File: src/rtl/pixel_sreg_serializer_pkg.sv
// Shared types and sizing helpers for the pixel readout serializer.
package sreg_pkg;

  typedef enum logic {
    IDLE  = 1'b0,
    SHIFT = 1'b1
  } state_t;

  localparam int PIXEL_W_DEF = 42;
  localparam int N_CHAIN_DEF = 2;

  // Bits carried by each parallel chain.
  function automatic int chain_w(input int pixel_w, input int n_chain);
    return pixel_w / n_chain;
  endfunction

  // Bit counter width; a single-bit chain still needs a 1-bit counter.
  function automatic int cnt_w(input int chain_bits);
    return (chain_bits > 1) ? $clog2(chain_bits) : 1;
  endfunction

endpackage

File: src/rtl/pixel_sreg_serializer_if.sv
// Pixel-word handshake and serial-lane bundle between the pixel buffer,
// the serializer and the serial link drivers.
interface pixel_sreg_serializer_if
  import sreg_pkg::*;
#(
  parameter int PIXEL_W = PIXEL_W_DEF,
  parameter int N_CHAIN = N_CHAIN_DEF
) ();

  logic               pixel_valid;
  logic               pixel_ready;
  logic [PIXEL_W-1:0] pixel_in;
  logic               shift_en;
  logic [N_CHAIN-1:0] sdata_out;
  logic               sdata_valid;
  logic               word_done;
  logic               busy;

  // Producer / link side: drives words and the shift enable.
  modport master (
    output pixel_valid, pixel_in, shift_en,
    input  pixel_ready, sdata_out, sdata_valid, word_done, busy
  );

  // Serializer side.
  modport slave (
    input  pixel_valid, pixel_in, shift_en,
    output pixel_ready, sdata_out, sdata_valid, word_done, busy
  );

endinterface

File: src/rtl/pixel_sreg_serializer_chain.sv
// One independent shift chain: parallel load, shift toward the output end,
// zero fill at the vacated end.
module sreg_chain #(
  parameter int CHAIN_W   = 21,
  parameter bit LSB_FIRST = 1'b1
) (
  input  logic               sclk,
  input  logic               rst_n,
  input  logic               load,
  input  logic               shift,
  input  logic [CHAIN_W-1:0] din,
  output logic               out_bit
);

  logic [CHAIN_W-1:0] sreg;

  // Load has priority so a back-to-back word replaces the drained one.
  // NOTE: sequential state uses non-blocking assignments so every flop
  // samples pre-edge values regardless of block evaluation order.
  always_ff @(posedge sclk or negedge rst_n) begin
    if (!rst_n) begin
      // NOTE: this is a handful of flops, not a memory array, so clearing
      // it in reset is cheap and keeps a stale partial word from escaping.
      sreg <= '0;
    end else if (load) begin
      sreg <= din;
    end else if (shift) begin
      sreg <= LSB_FIRST ? (sreg >> 1) : (sreg << 1);
    end
  end

  generate
    if (LSB_FIRST) begin : g_lsb
      assign out_bit = sreg[0];
    end else begin : g_msb
      assign out_bit = sreg[CHAIN_W-1];
    end
  endgenerate

endmodule

File: src/rtl/pixel_sreg_serializer.sv
// Multi-chain pixel readout serializer: accepts a pixel word over a
// valid/ready handshake and shifts N_CHAIN slices out in parallel.
module pixel_sreg_serializer
  import sreg_pkg::*;
#(
  parameter int PIXEL_W   = PIXEL_W_DEF,
  parameter int N_CHAIN   = N_CHAIN_DEF,
  parameter bit LSB_FIRST = 1'b1
) (
  input  logic                    sclk,
  input  logic                    rst_n,
  pixel_sreg_serializer_if.slave  bus
);

  localparam int CHAIN_W = chain_w(PIXEL_W, N_CHAIN);
  localparam int CNT_W   = cnt_w(CHAIN_W);
  localparam logic [CNT_W-1:0] LAST_CNT = CNT_W'(CHAIN_W - 1);

  generate
    if (PIXEL_W % N_CHAIN != 0) begin : g_bad_width
      $error("pixel_sreg_serializer: PIXEL_W must be divisible by N_CHAIN");
    end
  endgenerate

  state_t             state;
  logic [CNT_W-1:0]   cnt;
  logic [N_CHAIN-1:0] chain_bits;
  logic               do_shift;
  logic               last_shift;
  logic               accept;

  // A new word is taken when idle, or on the final shift of the current
  // word so consecutive words stream without a bubble.
  assign do_shift        = (state == SHIFT) && bus.shift_en;
  assign last_shift      = do_shift && (cnt == LAST_CNT);
  assign bus.pixel_ready = (state == IDLE) || last_shift;
  assign accept          = bus.pixel_valid && bus.pixel_ready;
  assign bus.busy        = (state == SHIFT);

  generate
    for (genvar k = 0; k < N_CHAIN; k++) begin : g_chain
      sreg_chain #(
        .CHAIN_W   (CHAIN_W),
        .LSB_FIRST (LSB_FIRST)
      ) u_chain (
        .sclk    (sclk),
        .rst_n   (rst_n),
        .load    (accept),
        .shift   (do_shift),
        .din     (bus.pixel_in[k*CHAIN_W +: CHAIN_W]),
        .out_bit (chain_bits[k])
      );
    end
  endgenerate

  // Framing FSM: bit counter, registered lane outputs and word_done pulse.
  always_ff @(posedge sclk or negedge rst_n) begin
    if (!rst_n) begin
      state           <= IDLE;
      cnt             <= '0;
      bus.sdata_out   <= '0;
      bus.sdata_valid <= 1'b0;
      bus.word_done   <= 1'b0;
    end else begin
      bus.sdata_valid <= 1'b0;
      bus.word_done   <= 1'b0;
      case (state)
        IDLE: begin
          if (accept) begin
            state <= SHIFT;
            cnt   <= '0;
          end
        end
        SHIFT: begin
          if (bus.shift_en) begin
            bus.sdata_out   <= chain_bits;
            bus.sdata_valid <= 1'b1;
            if (cnt == LAST_CNT) begin
              bus.word_done <= 1'b1;
              cnt           <= '0;
              if (!bus.pixel_valid) begin
                state <= IDLE;
              end
            end else begin
              cnt <= cnt + 1'b1;
            end
          end
        end
        default: begin
          state <= IDLE;
          cnt   <= '0;
        end
      endcase
    end
  end

endmodule

File: src/flat_wrapper.sv
// flat-port wrapper written by rule: the top's interface ports become plain ports
module pixel_sreg_serializer_flat import sreg_pkg::*;
#(
  parameter int PIXEL_W   = PIXEL_W_DEF,
  parameter int N_CHAIN   = N_CHAIN_DEF,
  parameter bit LSB_FIRST = 1'b1
)
  (sclk, rst_n, bus_pixel_valid, bus_pixel_in, bus_shift_en, bus_pixel_ready, bus_sdata_out, bus_sdata_valid, bus_word_done, bus_busy);
  pixel_sreg_serializer_if #(.PIXEL_W(PIXEL_W), .N_CHAIN(N_CHAIN)) bus_i ();
  input  logic sclk;
  input  logic rst_n;
  input wire logic [$bits(bus_i.pixel_valid)-1:0] bus_pixel_valid;
  input wire logic [$bits(bus_i.pixel_in)-1:0] bus_pixel_in;
  input wire logic [$bits(bus_i.shift_en)-1:0] bus_shift_en;
  output wire logic [$bits(bus_i.pixel_ready)-1:0] bus_pixel_ready;
  output wire logic [$bits(bus_i.sdata_out)-1:0] bus_sdata_out;
  output wire logic [$bits(bus_i.sdata_valid)-1:0] bus_sdata_valid;
  output wire logic [$bits(bus_i.word_done)-1:0] bus_word_done;
  output wire logic [$bits(bus_i.busy)-1:0] bus_busy;
  assign bus_i.pixel_valid = bus_pixel_valid;
  assign bus_i.pixel_in = bus_pixel_in;
  assign bus_i.shift_en = bus_shift_en;
  assign bus_pixel_ready = bus_i.pixel_ready;
  assign bus_sdata_out = bus_i.sdata_out;
  assign bus_sdata_valid = bus_i.sdata_valid;
  assign bus_word_done = bus_i.word_done;
  assign bus_busy = bus_i.busy;
  pixel_sreg_serializer #(.PIXEL_W(PIXEL_W), .N_CHAIN(N_CHAIN), .LSB_FIRST(LSB_FIRST)) u_core (.sclk(sclk), .rst_n(rst_n), .bus(bus_i));
endmodule
File: config.mk
export PLATFORM = ihp-sg13g2
export DESIGN_NAME = pixel_sreg_serializer_flat
export DESIGN_NICKNAME = d
export VERILOG_FILES = /design/src/rtl/pixel_sreg_serializer_pkg.sv /design/src/rtl/pixel_sreg_serializer_if.sv /design/src/rtl/pixel_sreg_serializer_chain.sv /design/src/rtl/pixel_sreg_serializer.sv /design/src/flat_wrapper.sv
export SDC_FILE = /design/constraint.sdc
export NUM_CORES = 1
export LEC_CHECK = 0
export ABC_CLOCK_PERIOD_IN_PS = 960
export BUFFER_PORTS_ARGS = -buffer_cell sg13g2_buf_1
export CAP_MARGIN = 20
export CORE_ASPECT_RATIO = 1.1
export CORE_UTILIZATION = 50
export DETAILED_ROUTE_END_ITERATION = 8
export PLACE_DENSITY = 0.9
export SLEW_MARGIN = 20
export SYNTH_ARGS = -nofsm -noshare
export SYNTH_HDL_FRONTEND = slang
export SYNTH_SLANG_ARGS = --single-unit
File: constraint.sdc
create_clock -name sclk -period 0.96 [get_ports sclk]
set_input_delay 0.24 -clock sclk [delete_from_list [all_inputs] [get_ports sclk]]
set_output_delay 0.24 -clock sclk [all_outputs]
set_load 0.01 [all_outputs]
==> impl_metrics.env <==
export IMPL_p_leak_nw=237
export IMPL_path_clk_slew_ns=0.05
export IMPL_synth_cell_type_count=22
export IMPL_end_kind="output pin"
export IMPL_netlist_area_sq_mm=0.00458
export IMPL_syn_inst=279
export IMPL_grt_max_degree=9
export IMPL_violations="setup timing"
export IMPL_path_class="flop to output pin"
export IMPL_seq_area_frac_synth=0.556
export IMPL_crit_arrival_ns=0.94
export IMPL_dp_hpwl_um=6850
export IMPL_drv_fanout=0
export IMPL_numPortBuffers=51
export IMPL_grt_use_metal4=0.00142
export IMPL_cts_buffers=9
export IMPL_drtIter0Drc=201
export IMPL_ys_seq_elements=52
export IMPL_yosysMostFrequentCell="dfrbpq_1"
export IMPL_cp_num_buf_inv=1
export IMPL_maxCapViolCount=0
export IMPL_cpPeakStageDelay_ns=0.19
export IMPL_cp_required_ns=0.72
export IMPL_clkLatencyLatePin_ns=0.23
export IMPL_grt_pass1_vias=2333
export IMPL_fin_crit_ns=1.18
export IMPL_synth_top_cell_by_area="dfrbpq_1"
export IMPL_cts_sinks=52
export IMPL_core_region_area_sq_mm=0.00892
export IMPL_power_density_mw_per_mm2=808
export IMPL_fmax_mhz=848
export IMPL_rsz0062_at_grt="true"
export IMPL_final_instance_count_excl_fill=389
export IMPL_n_tap_cell=0
export IMPL_min_path_cells=3
export IMPL_outcome="finished, violations left"
export IMPL_busiest_layer="Metal2"
export IMPL_synth_top_cell_area_share=0.556
export IMPL_vias=2307
export IMPL_finalSetupViolCount=41
export IMPL_slew_headroom=0.938
export IMPL_final_antenna_net_count=0
export IMPL_clk_path_buf_depth=2
export IMPL_wl_per_cell_um=23.3
export IMPL_fin_ws_ns=-0.219
export IMPL_synthFlopType="dfrbpq_1"
export IMPL_synth_commonest_cells="52 x dfrbpq_1, 47 x inv_1, 47 x o21ai_1"
export IMPL_grt_pass1_wl_um=14600
export IMPL_synthTopCellsByArea="dfrbpq_1 56%, a22oi_1 10%, o21ai_1 9.3%"
export IMPL_dieHeight_um=135
export IMPL_via_per_inst=5.93
export IMPL_cp_max_fo=2
export IMPL_post_route_drc_count=0
export IMPL_critPathTopFamily="simple AND/OR/NAND/NOR gates"
export IMPL_cts_htree_levels=3
export IMPL_wl_metal4_um=428
export IMPL_crit_start="u_core.cnt[1]"
export IMPL_use_metal3=0.102
export IMPL_drive_gt1_frac=0.126
export IMPL_synth_warnings=1
export IMPL_final_nets=430
export IMPL_reg2regPathDepth=7
export IMPL_finish_utilization=0.650
export IMPL_critPathSlowestCell="dfrbpq_2"
export IMPL_n_fill_cell=423
export IMPL_crit_cells=4
export IMPL_synth_nets=325
export IMPL_tightest_slew_ns=0.155
export IMPL_cts_tree="built"
export IMPL_antenna_cells=0
export IMPL_dp_cells=367
export IMPL_post_route_period_util=1.23
export IMPL_peakVddDrop_mv=13.4
export IMPL_dr_pass1_iters=4
export IMPL_gp_congestion=0.486
export IMPL_die_w_um=126
export IMPL_grt_usage=0.0781
export IMPL_reg2reg_from="u_core.cnt[1]"
export IMPL_grt_use_metal2=0.226
export IMPL_initial_core_util=0.514
export IMPL_io_pins=52
export IMPL_area_growth_pct=26.6
export IMPL_min_path_type="primary input to flop"
export IMPL_wl_metal2_um=5140
export IMPL_wl_metal3_um=3510
export IMPL_min_delay_start="bus_pixel_in[29]"
export IMPL_wl_um=9080
export IMPL_die_area_sq_mm=0.0171
export IMPL_antenna_found_initial=0
export IMPL_rows=26
export IMPL_grt_overflow_total=0
export IMPL_syn_avg_cell_area_sq_um=16.4
export IMPL_crit_chain="nand3b_1, or2_1, o21ai_1, buf_2"
export IMPL_hold_viol_final=0
export IMPL_cts_root_buf="buf_4"
export IMPL_crit_path_start_kind="flop"
export IMPL_drv_slew=0
export IMPL_skew_ns=0.00717
[per-stage QoR]
step / TNS (ns) / area (sq um) / hold WS, ns / total power, W / setup slack [ns]
global route: -8.19 / 5800 / 0.147 / 0.00487 / -0.305
finish: -5.51 / 5800 / 0.172 / 0.00469 / -0.219
floorplan: -0.636 / 4580 / 0.283 / 0.00360 / -0.0156
CTS: -4.03 / 5780 / 0.157 / 0.00470 / -0.228
detailed placement: -4.16 / 5390 / 0.326 / 0.00384 / -0.152
global placement: -2.67 / 5390 / 0.308 / 0.00381 / -0.0788
[kinds of logic after synthesis]
family,after synthesis,share of synthesized area
AO/OA/AOI/OAI,91,0.198
buffers and inverters,66,0.0967
AND/OR/NAND/NOR,64,0.126
flip-flops,52,0.556
multiplexers,5,0.0198
XOR/XNOR,1,0.00317
[registers in the layout, indices dropped and copies added (netlist names)]
register and flops:
u_core.bus.word_done 1, u_core.bus.busy 1, u_core.cnt 5, u_core.bus.sdata_out 2
u_core.g_chain.u_chain.sreg 42, u_core.bus.sdata_valid 1
[repair_timing]
item,in CTS,in global routing
setup endpoints to repair,39,46
resized for setup,16,4
hold buffers,0,0
setup buffers,5,3
pin swaps,11,11
hold endpoints to repair,0,0
[final timing paths]
path	endpoint	slack, ns
max reg2reg	u_core.g_chain[0].u_chain.sreg[16]	-0.17
min reg2reg	u_core.bus.sdata_out[0]	0.34
min	u_core.g_chain[1].u_chain.sreg[8]	0.17
max in group asynchronous	u_core.g_chain[0].u_chain.sreg[11]	0.37
min in group asynchronous	u_core.g_chain[0].u_chain.sreg[2]	0.33
max	bus_pixel_ready	-0.22
[layer usage]
| layer | part of all wire | up-vias |
|---|---|---|
| Metal5 | 0 | - |
| Metal3 | 0.39 | 66 |
| Metal2 | 0.57 | 1050 |
| Metal1 | - | 1191 |
| Metal4 | 0.047 | 0 |
[worst min-delay path: cells and delay by family]
kind / cells / cell delay (ns)
AOI/OAI and AO/OA: 1 / 0.05
buffers and inverters: 2 / 0.08
[placed cells by master, fill, tap and decap left out]
cell type / count
buf_1: 83
inv_1: 50
dfrbpq_1: 49
o21ai_1: 47
a22oi_1: 42
and2_1: 41
buf_4: 19
buf_2: 11
nand2_1: 7
buf_8: 7
mux2_1: 5
buf_16: 5
nor2_1: 3
dfrbpq_2: 3
or2_1: 2
or3_1: 2
nand4_1: 2
nand3b_1: 1
nand2_2: 1
inv_2: 1
nand2b_1: 1
and2_2: 1
nor2b_1: 1
nor2_2: 1
xor2_1: 1
a21oi_1: 1
nand3_1: 1
a221oi_1: 1
[layout make-up]
cell class,instances,area (sq um),share of cell area
sequential,52,2550,0.440
multi-input combinational,161,1590,0.275
timing repair buffer,113,1220,0.210
inverter,47,258,0.0444
clock buffer,12,152,0.0263
clock inverter,4,21.8,0.00376
[power by group]
group	total, W	switching (W)	internal (W)
clock network	0.000859	0.000465	0.000393
logic	0.000505	0.000267	0.000238
registers	0.00332	0.0000778	0.00324
total	0.00469	0.000810	0.00388
Power figures use the tool's default switching activity.
